$ cat config.mk
export PLATFORM = ihp-sg13g2
export DESIGN_NAME = seg16_decoder
export DESIGN_NICKNAME = d
export VERILOG_FILES = /design/src/rtl/seg16_pkg.sv /design/src/rtl/seg16_sync2_vec.sv /design/src/rtl/seg16_decoder.sv
export SDC_FILE = /design/constraint.sdc
export NUM_CORES = 1
export LEC_CHECK = 0
export ABC_AREA = 1
export ABC_CLOCK_PERIOD_IN_PS = 1600
export BUFFER_PORTS_ARGS = -buffer_cell sg13g2_buf_4
export CELL_PAD_IN_SITES_DETAIL_PLACEMENT = 0
export CELL_PAD_IN_SITES_GLOBAL_PLACEMENT = 1
export CORE_MARGIN = 20
export CORE_UTILIZATION = 35
export DETAILED_ROUTE_END_ITERATION = 8
export GPL_TIMING_DRIVEN = 0
export PLACE_DENSITY_LB_ADDON = 0.1
export SYNTH_ARGS = -nofsm -noshare
export SYNTH_HDL_FRONTEND = slang
export SYNTH_SLANG_ARGS = --single-unit
$ cat constraint.sdc
create_clock -name clk -period 1.6 [get_ports clk]
set_clock_uncertainty 0.15 [all_clocks]
set_input_delay 0.24 -clock clk [delete_from_list [all_inputs] [get_ports clk]]
set_output_delay 0.24 -clock clk [all_outputs]
set_load 0.1 [all_outputs]
$ cat src/rtl/seg16_pkg.sv
// Shared constants for the 16-segment loopback decoder: code table, blank code,
// segment bit indices, FSM state type and the table lookup helper.
package seg16_pkg;

    localparam int unsigned SEG_A1 = 0;
    localparam int unsigned SEG_A2 = 1;
    localparam int unsigned SEG_B  = 2;
    localparam int unsigned SEG_C  = 3;
    localparam int unsigned SEG_D1 = 4;
    localparam int unsigned SEG_D2 = 5;
    localparam int unsigned SEG_E  = 6;
    localparam int unsigned SEG_F  = 7;
    localparam int unsigned SEG_G1 = 8;
    localparam int unsigned SEG_G2 = 9;
    localparam int unsigned SEG_H  = 10;
    localparam int unsigned SEG_I  = 11;
    localparam int unsigned SEG_J  = 12;
    localparam int unsigned SEG_K  = 13;
    localparam int unsigned SEG_L  = 14;
    localparam int unsigned SEG_M  = 15;

    localparam logic [15:0] SEG16_BLANK = 16'h0000;

    localparam logic [15:0] SEG16_CODE [0:15] = '{
        16'h00FF, 16'h000C, 16'h0377, 16'h033F,
        16'h038C, 16'h03BB, 16'h03FB, 16'h000F,
        16'h03FF, 16'h03BF, 16'h03CF, 16'h4A3F,
        16'h00F3, 16'h483F, 16'h01F3, 16'h01C3
    };

    typedef enum logic {
        SETTLE = 1'b0,
        HOLD   = 1'b1
    } seg16_state_t;

    // Returns {hit, digit}; exact match only.
    function automatic logic [4:0] seg16_lookup(input logic [15:0] pat);
        logic [4:0] res;
        res = '0;
        for (int unsigned i = 0; i < 16; i++) begin
            if (pat == SEG16_CODE[i]) begin
                res = {1'b1, 4'(i)};
            end
        end
        return res;
    endfunction

endpackage

$ cat src/rtl/seg16_sync2_vec.sv
// Two-flop synchronizer for a vector of independent asynchronous lines.
module sync2_vec #(
    parameter int unsigned WIDTH = 1
) (
    input  logic             clk,
    input  logic             rst,
    input  logic [WIDTH-1:0] i_d,
    output logic [WIDTH-1:0] o_q
);

    logic [WIDTH-1:0] r_meta;
    logic [WIDTH-1:0] r_sync;

    always_ff @(posedge clk or posedge rst) begin
        if (rst) begin
            r_meta <= '0;
            r_sync <= '0;
        end else begin
            r_meta <= i_d;
            r_sync <= r_meta;
        end
    end

    assign o_q = r_sync;

endmodule

$ cat src/rtl/seg16_decoder.sv
// Decodes a stable 16-segment pattern back to a hex digit and tracks count direction.
// Step/direction tracking is built only when SEG16_STEP_CHECK_EN is defined.
module seg16_decoder
    import seg16_pkg::*;
#(
    parameter int unsigned STABLE_CYCLES = 4,
    parameter int unsigned CNT_W         = $clog2(STABLE_CYCLES + 1)
) (
    input  logic        clk,
    input  logic        reset,
    input  logic [15:0] seg_in,
    output logic [3:0]  value,
    output logic        valid,
    output logic        blank,
    output logic        code_err,
    output logic        dir_up,
    output logic        step_err
);

    logic [15:0]  w_sync;
    logic [15:0]  r_cmp;
    logic [CNT_W-1:0] r_cnt;
    logic         w_diff;
    int unsigned  w_samples;
    logic         w_accept;
    logic [4:0]   w_lookup;
    logic         w_hit;
    logic [3:0]   w_digit;

    seg16_state_t r_state;
    seg16_state_t w_state_nxt;

    logic [3:0]   r_value;
    logic         r_valid;
    logic         r_blank;
    logic         r_code_err;

    sync2_vec #(.WIDTH(16)) u_sync (
        .clk (clk),
        .rst (reset),
        .i_d (seg_in),
        .o_q (w_sync)
    );

    assign w_diff = (w_sync != r_cmp);

    // Samples of the current pattern including this one; r_cmp itself is the first.
    always_comb begin
        w_samples = 32'd1;
        if (!w_diff) begin
            w_samples = 32'(r_cnt) + 32'd2;
        end
    end

    always_ff @(posedge clk or posedge reset) begin
        if (reset) begin
            r_cmp <= '0;
            r_cnt <= '0;
        end else begin
            r_cmp <= w_sync;
            if (w_diff) begin
                r_cnt <= '0;
            end else if (r_cnt != CNT_W'(STABLE_CYCLES)) begin
                r_cnt <= r_cnt + CNT_W'(1);
            end
        end
    end

    always_ff @(posedge clk or posedge reset) begin
        if (reset) begin
            r_state <= SETTLE;
        end else begin
            r_state <= w_state_nxt;
        end
    end

    always_comb begin
        w_state_nxt = r_state;
        w_accept    = 1'b0;
        case (r_state)
            SETTLE: begin
                if (w_samples >= STABLE_CYCLES) begin
                    w_accept    = 1'b1;
                    w_state_nxt = HOLD;
                end
            end
            HOLD: begin
                if (w_diff) begin
                    // With a one-sample threshold the changed sample is already stable.
                    if (w_samples >= STABLE_CYCLES) begin
                        w_accept = 1'b1;
                    end else begin
                        w_state_nxt = SETTLE;
                    end
                end
            end
            default: w_state_nxt = SETTLE;
        endcase
    end

    assign w_lookup = seg16_lookup(w_sync);
    assign w_hit    = w_lookup[4];
    assign w_digit  = w_lookup[3:0];

    always_ff @(posedge clk or posedge reset) begin
        if (reset) begin
            r_value    <= '0;
            r_valid    <= 1'b0;
            r_blank    <= 1'b1;
            r_code_err <= 1'b0;
        end else begin
            r_valid    <= 1'b0;
            r_code_err <= 1'b0;
            if (w_accept) begin
                if (w_hit) begin
                    r_value <= w_digit;
                    r_valid <= 1'b1;
                    r_blank <= 1'b0;
                end else if (w_sync == SEG16_BLANK) begin
                    r_blank <= 1'b1;
                end else begin
                    r_code_err <= 1'b1;
                end
            end
        end
    end

`ifdef SEG16_STEP_CHECK_EN
    logic [3:0] r_prev;
    logic       r_have_prev;
    logic       r_dir_up;
    logic       r_step_err;

    always_ff @(posedge clk or posedge reset) begin
        if (reset) begin
            r_prev      <= '0;
            r_have_prev <= 1'b0;
            r_dir_up    <= 1'b0;
            r_step_err  <= 1'b0;
        end else begin
            r_step_err <= 1'b0;
            if (w_accept && w_hit) begin
                r_prev      <= w_digit;
                r_have_prev <= 1'b1;
                if (r_have_prev) begin
                    if (w_digit == r_prev + 4'd1) begin
                        r_dir_up <= 1'b1;
                    end else if (w_digit == r_prev - 4'd1) begin
                        r_dir_up <= 1'b0;
                    end else if (w_digit != r_prev) begin
                        r_step_err <= 1'b1;
                    end
                end
            end
        end
    end

    assign dir_up   = r_dir_up;
    assign step_err = r_step_err;
`else
    assign dir_up   = 1'b0;
    assign step_err = 1'b0;
`endif

    assign value    = r_value;
    assign valid    = r_valid;
    assign blank    = r_blank;
    assign code_err = r_code_err;

endmodule

==> results of run 1 <==
-- placed cells by master (no fill, tap or decap) --
cell type       n
nor3_2          2
xnor2_1         4
buf_1          17
nand2_1        25
dfrbpq_2        2
nor2b_2         1
dlygate4sd3_1  17
buf_8          16
inv_2           3
nor4_2          2
dfrbpq_1       57
buf_4          25
a22oi_1         4
nor2_2          6
nor2_1         28
xor2_1          9
a21oi_1         5
nor3_1         10
o21ai_1         1
and2_1          5
nand2b_1        2
inv_1          27
nand3_1        20
nand4_1         2
nand3b_1        2
nand2_2         8
tielo           2
nor2b_1         4
-- sequential cells by signal (all words and copies together), names as in the netlist --
| signal | count |
|---|---|
| blank | 1 |
| r_cnt | 3 |
| valid | 1 |
| value | 4 |
| r_state | 1 |
| r_cmp | 16 |
| u_sync.r_meta | 16 |
| u_sync.o_q | 16 |
| code_err | 1 |
-- critical path, delay by kind of cell --
family | cells | cell delay (ns)
buffers and inverters | 6 | 1.20
-- worst paths after layout --
kind / from / endpoint / slack, ns / depth (start not counted)
max in group clk: u_sync.o_q[13]$_DFF_PP0_ / value[2]$_DFFE_PP0P_ / 0.15 / 10
worst min register to register: u_sync.r_meta[5]$_DFF_PP0_ / u_sync.o_q[5]$_DFF_PP0_ / 0.04 / 0
worst max-delay path: reset / u_sync.o_q[15]$_DFF_PP0_ / 0.15 / 6
worst min-delay path: u_sync.r_meta[5]$_DFF_PP0_ / u_sync.o_q[5]$_DFF_PP0_ / 0.04 / 0
worst max register to register: u_sync.o_q[13]$_DFF_PP0_ / value[2]$_DFFE_PP0P_ / 0.15 / 10
min in group asynchronous: reset / value[3]$_DFFE_PP0P_ / 0.37 / 3
-- stage by stage --
step	total power, mW	cells	utilization (%)	hold WS [ns]
finish	3.34	306	47.1	0.0422
global route	3.45	306	47.1	0.0450
CTS	3.37	300	46.6	0.0426
floorplan	2.11	228	-	0.0336
global placement	2.15	252	40.2	0.0338
detailed placement	2.16	261	40.7	0.0342
-- final cells by class --
| class | count | area share (%) |
|---|---|---|
| clock buffers | 17 | 7.06 |
| multi-input cells | 140 | 24.0 |
| flip-flops and latches | 59 | 52.1 |
| clock inverters | 5 | 0.490 |
| plain buffers | 2 | 0.262 |
| tie cells | 2 | 0.262 |
| repair buffers | 56 | 13.2 |
| inverters | 25 | 2.55 |
-- what timing repair did --
action                                 CTS  global route
hold buffers                            17             0
setup endpoints to repair                0             5
endpoints found under the hold margin   17             0
resized for setup                        0             3
setup buffers                            0             6
-- report_power, final --
| group | internal [mW] | switching (mW) |
|---|---|---|
| Clock | 0.760 | 0.409 |
| Combinational | 0.0675 | 0.0616 |
| Sequential | 2.01 | 0.0231 |
| Total | 2.84 | 0.494 |
-- layer usage --
metal   global-route usage (%)  vias up  share of wire, %
Metal5                       0        -                 0
Metal4                       0        0               1.2
Metal3                    6.18       14                42
Metal2                    10.9      645                57
Metal1                       -      929                 -
-- cells by family after synthesis --
kind of cell / Yosys count / share of synthesized area, %
AOI/OAI and AO/OA: 10 / 2.24
xor gates and xnor gates: 13 / 4.31
buffers and inverters: 27 / 3.52
DFF: 59 / 66.0
other: 1 / 0.166
and+or+nand+nor: 117 / 23.7
==> impl_results.md, run 1 <==
* Row cnt at 28
* DR WL/cell at 21.3 µm
* Vias after detailed routing at 1588
* DRC Markers at 0
* Share of layout cells above drive strength 1 at 21.2%
* Maxcap violations at 0
* Fillers at 685
* Initial Utilization at 37.1%
* Crit Path Class: primary input to async pin
* Yosys warns at 1
* Max clock buf depth at 2
* Clk sinks at 59
* DR vias/cell at 5.19
* Worst setup SP type: primary input
* Chip Height at 152 µm
* RSZ-0062 raised after global routing: no
* TritonRoute pass-1 iters at 4
* Area contributors post-synth: dfrbpq_1 (66%), nor2_1 (4.6%), nand2_1 (4.1%), nand3_1 (4.1%), xor2_1 (3.0%)
* Pins over their fanout limit at 1
* Metal2 WL at 3.72 mm
* TritonCTS clock tree: done
* Outcome: complete, but fails checks
* Nets at 321
* Crit-path max FO at 8
* Most numerous cell in the Yosys netlist: dfrbpq_1
* Final wirelength at 6.50 mm
* Post-synth top area share at 66.0%
* Final Hold Viols at 0
* Io pins at 27
* Clk Latency, worst-skew pair at 0.33 ns
* Slew HR at 89.6%
* Crit. End Element: async pin
* Measured slew at the worst slew-check pin at 0.261 ns
* DRT iter0 DRCs at 59
* Num CTS Buffers at 17
* Number of antenna diodes at 0
* Total core area at 11800 µm²
* Pin count of the biggest net entering global routing at 17
* Mapped Area at 4380 µm²
* Maximum vdd drop at 7.03 mV
* Total routing usage reported by global routing at 4.12%
* Area of the multi-input gates at 1330 µm²
* Area leader, netlist: dfrbpq_1
* Worst-path clk slew at 0.03 ns
* Fin crit share at 90.6%
* Failing checks: fanout limit
* Max Fclk at 690 MHz
* Synth cell types at 24
* Root Buffer: buf_4
* Final HPWL from detailed placement at 4.87 mm
* Final Setup Violations at 0
* Max incr delay on CP at 0.36 ns
* Total grt overflow at 0
* Final GP Congestion at 0.495
* Critical path cell sequence: dlygate4sd3_1 -> buf_4 -> inv_2 -> buf_1 -> buf_1 -> buf_1
* Final antenna-violating net count at 0
* Area delta synth->final at 26.8%
* #FFs+latches synth at 59
* DP Area at 4800 µm²
* Most instantiated cells after synthesis: dfrbpq_1 (59), nor2_1 (28), nand2_1 (25), inv_1 (23), nand3_1 (20)
* FF+latch area at 2890 µm²
* First-pass GRT wire length at 10.3 mm
* Static leakage at 428 nW
* Synth Area per Inst at 19.3 µm²
* Power per cell area at 601 nW/µm²
* Fin area at 5550 µm²
* Worst Hold Class: flop to flop
* Die W at 152 µm
* Synthesized netlist cell count at 227
* Worst setup margin at 0.150 ns
* CP max-delay cell: dlygate4sd3_1
* Top FF cell, synth: dfrbpq_1
* H-tree levels at 4
* Setup Slack @ Placement at 0.0905 ns
* Required time worst endpoint at 1.59 ns
* Tap cells at 0
* IO Port Bufs at 24
* Worst path arrival time at 1.44 ns
* Die area at 23000 µm²
* Most frequent CP cell: buf_1
* Final min period at 1.45 ns
* Seq/Total Area, Yosys at 66.0%
* Initial antenna violation count at 0
* Number of global-route vias before repair at 1709
* Setup TNS Final at 0 ns
* Max Slew Vio Count at 0
* DR WL Metal4 at 75 µm
* Metal3 wire length at 2.71 mm
Note: power is estimated with default switching activity, not from simulation.
==> run 2: changes to the inputs <==
--- a/config.mk
+++ b/config.mk
@@ -15,6 +15,7 @@
 export DETAILED_ROUTE_END_ITERATION = 8
 export GPL_TIMING_DRIVEN = 0
 export PLACE_DENSITY_LB_ADDON = 0.1
+export RECOVER_POWER = 25
 export SYNTH_ARGS = -nofsm -noshare
 export SYNTH_HDL_FRONTEND = slang
 export SYNTH_SLANG_ARGS = --single-unit
==> impl_results.md, run 2 (same netlist as run 1, synthesis figures left out) <==
* Row cnt at 28 (unchanged)
* Die W at 152 µm (unchanged)
* Final wirelength at 6.50 mm (unchanged)
* Max incr delay on CP at 0.36 ns (about the same)
* Chip Height at 152 µm (unchanged)
* Clk sinks at 59 (unchanged)
* Initial antenna violation count at 0 (unchanged)
* Pins over their fanout limit at 1 (unchanged)
* Final Non-Filler Cells at 306 (unchanged)
* Nets at 321 (unchanged)
* Clk Latency, worst-skew pair at 0.33 ns (about the same)
* Fin area at 5550 µm² (about the same)
* DR vias/cell at 5.20 (+0.25%)
* Area delta synth->final at 26.8% (about the same)
* Total grt overflow at 0 (unchanged)
* Final antenna-violating net count at 0 (unchanged)
* Final min period at 1.45 ns (-0.00000100 ns)
* Gate power share at 3.9% (about the same)
* DP Area at 4800 µm² (unchanged)
* Failing checks: fanout limit
* Final GP Congestion at 0.495 (unchanged)
* Clock power share at 35.1% (about the same)
* Slew HR at 89.6% (unchanged)
* Most frequent CP cell: buf_1
* Max Slew Vio Count at 0 (unchanged)
* IO Port Bufs at 24 (unchanged)
* Pin count of the biggest net entering global routing at 17 (unchanged)
* Number of global-route vias before repair at 1709 (unchanged)
* Fin crit share at 90.6% (about the same)
* Required time worst endpoint at 1.59 ns (about the same)
* First-pass GRT wire length at 10.3 mm (unchanged)
* Sw Share at 14.8% (about the same)
* Static leakage at 427 nW (about the same)
* Number of antenna diodes at 0 (unchanged)
* DP Cell Count at 261 (unchanged)
* DR WL/cell at 21.3 µm (unchanged)
* TritonRoute pass-1 iters at 4 (unchanged)
* Fillers at 686 (+0.15%)
* Maxcap violations at 0 (unchanged)
* Tap cells at 0 (unchanged)
* P_int at 2.84 mW (about the same)
* Outcome: complete, but fails checks
* Critical path cell sequence: dlygate4sd3_1 -> buf_4 -> inv_2 -> buf_1 -> buf_1 -> buf_1
* DRC Markers at 0 (unchanged)
* Maximum vdd drop at 7.03 mV (unchanged)
* Commonest non-fill, non-tap cell in the layout: dfrbpq_1
* Io pins at 27 (unchanged)
* Vias after detailed routing at 1592 (+0.25%)
* Crit Path Class: primary input to async pin
* Worst Hold Class: flop to flop
* Metal2 GRT Util at 10.9% (unchanged)
* Crit-path max FO at 8 (unchanged)
* Psw at 0.494 mW (about the same)
* RSZ-0062 raised after global routing: no
* TritonCTS clock tree: done
* Metal4 usage at 0% (unchanged)
* H-tree levels at 4 (unchanged)
* Max Fclk at 690 MHz (unchanged)
* CP max-delay cell: dlygate4sd3_1
* Setup TNS Final at 0 ns (unchanged)
* Gr busiest metal: Metal2
* Flop pwr share at 61.1% (about the same)
* Final Setup Violations at 0 (unchanged)
* Power per cell area at 601 nW/µm² (about the same)
* Measured slew at the worst slew-check pin at 0.261 ns (unchanged)
* Area of the multi-input gates at 1330 µm² (unchanged)
* Final Hold Viols at 0 (unchanged)
* Die area at 23000 µm² (unchanged)
* Global routing Metal3 resource utilization at 6.18% (unchanged)
* Final HPWL from detailed placement at 4.87 mm (unchanged)
* Worst-path clk slew at 0.03 ns (about the same)
* Crit. End Element: async pin
* Share of layout cells above drive strength 1 at 20.3% (-0.98 points)
* Worst setup SP type: primary input
* Initial Utilization at 37.1% (unchanged)
* Total routing usage reported by global routing at 4.12% (unchanged)
* Total core area at 11800 µm² (unchanged)
* Num CTS Buffers at 17 (unchanged)
* Most frequent cells in the layout: dfrbpq_1 (58), nor2_1 (28), inv_1 (27), nand2_1 (25), buf_4 (23)
* Root Buffer: buf_4
* DRT iter0 DRCs at 58 (-1.7%)
* Max clock buf depth at 2 (unchanged)
* FF+latch area at 2890 µm² (about the same)
* Worst path arrival time at 1.44 ns (about the same)
## run 2: cell types whose count changed in the layout (fill, tap and decap cells not counted)
cell,change
dfrbpq_1,+1
buf_4,-2
dfrbpq_2,-1
dlygate4sd2_1,+2
## run 2: area by class of cell
cell class | count | share of cell area (%)
buffer | 2 | 0.262
timing repair buffer | 56 | 13.2
sequential | 59 | 52.1
tie | 2 | 0.262
inverter | 25 | 2.55
multi-input combinational | 140 | 24.0
clock inverter | 5 | 0.491
clock buffer | 17 | 7.06
## run 2: critical path, delay by kind of cell
| family | cells | cell delay (ns) |
|---|---|---|
| buffers and inverters | 6 | 1.20 |
## run 2: final timing paths
kind | from | to | slack, ns | cells after the start
setup / recovery | reset | u_sync.o_q[15]$_DFF_PP0_ | 0.15 | 6
hold / removal | u_sync.r_meta[5]$_DFF_PP0_ | u_sync.o_q[5]$_DFF_PP0_ | 0.04 | 0
setup reg to reg | u_sync.o_q[13]$_DFF_PP0_ | value[2]$_DFFE_PP0P_ | 0.15 | 10
hold reg to reg | u_sync.r_meta[5]$_DFF_PP0_ | u_sync.o_q[5]$_DFF_PP0_ | 0.04 | 0
max in group clk | u_sync.o_q[13]$_DFF_PP0_ | value[2]$_DFFE_PP0P_ | 0.15 | 10
min in group asynchronous | reset | value[3]$_DFFE_PP0P_ | 0.37 | 3
## run 2: power by group through the flow
stage,Combinational [mW],Sequential [mW],Clock [mW]
after floorplan,0.0646,2.05,0
after global placement,0.0972,2.05,0
after detailed placement,0.104,2.05,0
after CTS,0.131,2.04,1.21
after global routing,0.140,2.04,1.26
final,0.128,2.04,1.17
## run 2: layer usage
layer | wire length (µm) | vias up
Metal1 | - | 929
Metal2 | 3720 | 649
Metal3 | 2710 | 14
Metal4 | 75 | 0
Metal5 | 0 | -
## run 2: what timing repair did
| item | 4_1_cts | 5_1_grt |
|---|---|---|
| hold buffers | 17 | 0 |
| endpoints found under the hold margin | 17 | 0 |
| gates resized for setup | 0 | 3 |
| setup buffers | 0 | 6 |
| setup endpoints to repair | 0 | 5 |
## run 2: stage by stage
stage	util (%)	setup slack (ns)	power [mW]	hold WS (ns)
floorplan	-	0.338	2.11	0.0336
global placement	40.2	0.116	2.15	0.0338
detailed placement	40.7	0.0905	2.16	0.0342
CTS	46.6	0.0919	3.37	0.0426
global route	47.1	0.00698	3.45	0.0450
finish	47.1	0.150	3.33	0.0422
==> run 3: changes to the inputs <==
--- a/config.mk
+++ b/config.mk
@@ -12,10 +12,12 @@
 export CELL_PAD_IN_SITES_GLOBAL_PLACEMENT = 1
 export CORE_MARGIN = 20
 export CORE_UTILIZATION = 35
+export CTS_BUF_LIST = sg13g2_buf_4 sg13g2_buf_8 sg13g2_buf_16
 export DETAILED_ROUTE_END_ITERATION = 8
 export GPL_TIMING_DRIVEN = 0
 export PLACE_DENSITY_LB_ADDON = 0.1
-export RECOVER_POWER = 25
+export RECOVER_POWER = 100
+export SLEW_MARGIN = 20
 export SYNTH_ARGS = -nofsm -noshare
 export SYNTH_HDL_FRONTEND = slang
 export SYNTH_SLANG_ARGS = --single-unit
==> impl_results.md, run 3 (same netlist as run 1, synthesis figures left out) <==
* Outcome: complete, but fails checks
* Failing checks: fanout limit
* IO Port Bufs at 24 (unchanged)
* Hold WS at 0.0432 ns (+0.00105 ns)
* First-pass GRT wire length at 10.3 mm (+0.42%)
* Initial Utilization at 37.1% (unchanged)
* Fillers at 663 (-3.4%)
* Max Fclk at 688 MHz (-0.25%)
* CP max-delay cell: nand3_1
* Worst path arrival time at 1.65 ns (+0.21 ns)
* Gate power share at 2.9% (-1.0 points)
* Fin crit share at 90.8% (+0.23 points)
* Setup TNS Final at 0 ns (unchanged)
* Initial antenna violation count at 0 (unchanged)
* Sw Share at 14.6% (-0.23 points)
* Nets at 321 (unchanged)
* Final wirelength at 6.56 mm (+0.80%)
* Flop pwr share at 48.1% (-13 points)
* Tap cells at 0 (unchanged)
* Worst setup SP type: flop
* Io pins at 27 (unchanged)
* Total routing usage reported by global routing at 4.16% (+0.038 points)
* TritonCTS clock tree: done
* Clock power share at 48.9% (+14 points)
* Crit Path Class: flop to flop
* Final HPWL from detailed placement at 4.87 mm (unchanged)
* Die W at 152 µm (unchanged)
* Share of layout cells above drive strength 1 at 11.8% (-8.5 points)
* Measured slew at the worst slew-check pin at 0.421 ns (+0.160 ns)
* RSZ-0062 raised after global routing: no
* Final Hold Viols at 0 (unchanged)
* Number of global-route vias before repair at 1686 (-1.3%)
* Row cnt at 28 (unchanged)
* Critical path cell sequence: nor2_2 -> nand3_1 -> nor2_2 -> nand3_1 -> nand2_1 -> nor2b_1 -> nand2_2 -> nor2_1 -> nor3_1 -> nor2_1
* DR vias/cell at 5.28 (+1.4%)
* Maxcap violations at 0 (unchanged)
* Final GP Congestion at 0.495 (unchanged)
* Final min period at 1.45 ns (+0.00361 ns)
* Required time worst endpoint at 1.79 ns (+0.20 ns)
* DRC Markers at 0 (unchanged)
* Clk Latency, worst-skew pair at 0.45 ns (+0.12 ns)
* Static leakage at 417 nW (-2.4%)
* Max clock buf depth at 2 (unchanged)
* Chip Height at 152 µm (unchanged)
* Vias after detailed routing at 1615 (+1.4%)
* DRT iter0 DRCs at 53 (-8.6%)
* Worst Hold Class: flop to flop
* Psw at 0.616 mW (+25%)
* DR WL/cell at 21.4 µm (+0.80%)
* Number of antenna diodes at 0 (unchanged)
* Crit. End Element: flop
* Metal2 WL at 3.75 mm (+1.0%)
* DR WL Metal4 at 61 µm (-19%)
* Pin count of the biggest net entering global routing at 17 (unchanged)
* Num CTS Buffers at 17 (unchanged)
* Area delta synth->final at 33.3%
* Total grt overflow at 0 (unchanged)
* Pins over their fanout limit at 1 (unchanged)
* P_int at 3.61 mW (+27%)
* TritonRoute pass-1 iters at 4 (unchanged)
* Die area at 23000 µm² (unchanged)
* Power per cell area at 724 nW/µm² (+21%)
* H-tree levels at 4 (unchanged)
* Root Buffer: buf_4
* Maximum vdd drop at 8.17 mV (+16%)
* Commonest non-fill, non-tap cell in the layout: dfrbpq_1
* Final Setup Violations at 0 (unchanged)
* Most frequent cells in the layout: dfrbpq_1 (59), nor2_1 (30), inv_1 (29), nand2_1 (25), buf_1 (24)
* Final antenna-violating net count at 0 (unchanged)
* Crit-path max FO at 4 (-4)
* Metal3 wire length at 2.73 mm (+0.63%)
* Max Slew Vio Count at 0 (unchanged)
* Worst-path clk slew at 0.03 ns (about the same)
* Total core area at 11800 µm² (unchanged)
* R2R Setup Slk at 0.15 ns (about the same)
* Slew HR at 83.2% (-6.4 points)
* Final Power at 4.23 mW (+27%)
* Clk sinks at 59 (unchanged)
* Max incr delay on CP at 0.21 ns (-0.15 ns)
run 3: cell types whose count changed in the layout (fill, tap and decap cells not counted), sizes merged:
cell and change:
buf -14, dlygate4sd2 +14
run 3: metal layers:
layer	track usage [%]	up-vias	part of all wire, %
Metal1	-	930	-
Metal3	6.30	16	42
Metal2	10.9	665	57
Metal4	0	4	0.93
Metal5	0	-	0.17
run 3: final cells by class:
class	count	area [µm²]	share of cell area (%)
tie cells	2	14.5	0.249
clock buffers	17	740	12.7
multi-input cells	140	1320	22.7
clock inverters	5	27.2	0.467
plain buffers	2	14.5	0.249
inverters	25	138	2.36
flip-flops and latches	59	2890	49.5
repair buffers	56	684	11.7
run 3: path summary, 6_finish.rpt:
path	start	endpoint	depth (start not counted)
worst max-delay path	u_sync.o_q[13]$_DFF_PP0_	value[2]$_DFFE_PP0P_	10
worst max register to register	u_sync.o_q[13]$_DFF_PP0_	value[2]$_DFFE_PP0P_	10
min in group asynchronous	reset	value[3]$_DFFE_PP0P_	3
max in group asynchronous	reset	u_sync.o_q[15]$_DFF_PP0_	6
worst min register to register	u_sync.r_meta[5]$_DFF_PP0_	u_sync.o_q[5]$_DFF_PP0_	0
worst min-delay path	u_sync.r_meta[5]$_DFF_PP0_	u_sync.o_q[5]$_DFF_PP0_	0
run 3: repair_timing:
action	4_1_cts	5_1_grt
setup endpoints to repair	0	4
hold buffers	17	0
setup buffers	0	6
hold endpoints to repair	17	0
resized for setup	0	3
run 3: power by group through the flow:
stage                     clock network [mW]  logic [mW]  registers (mW)
after floorplan                            0      0.0646            2.05
after detailed placement                   0       0.104            2.05
final                                   2.07       0.124            2.03
after CTS                               2.11       0.131            2.03
after global routing                    2.18       0.135            2.04
after global placement                     0      0.0972            2.05
run 3: critical path, delay by kind of cell (launching register included):
family / cells / cell delay, ns
and+or+nand+nor: 10 / 0.99
DFF: 1 / 0.20
run 3: metrics by stage:
step                      worst slack (ns)  utilization (%)  area, µm²  cells
final                                0.147             49.5       5830    306
after global routing               0.00674             49.5       5830    306
after CTS                            0.106             49.6       5840    300
after detailed placement            0.0905             40.7       4800    261
after global placement               0.116             40.2       4730    252
after floorplan                      0.338                -       4390    228
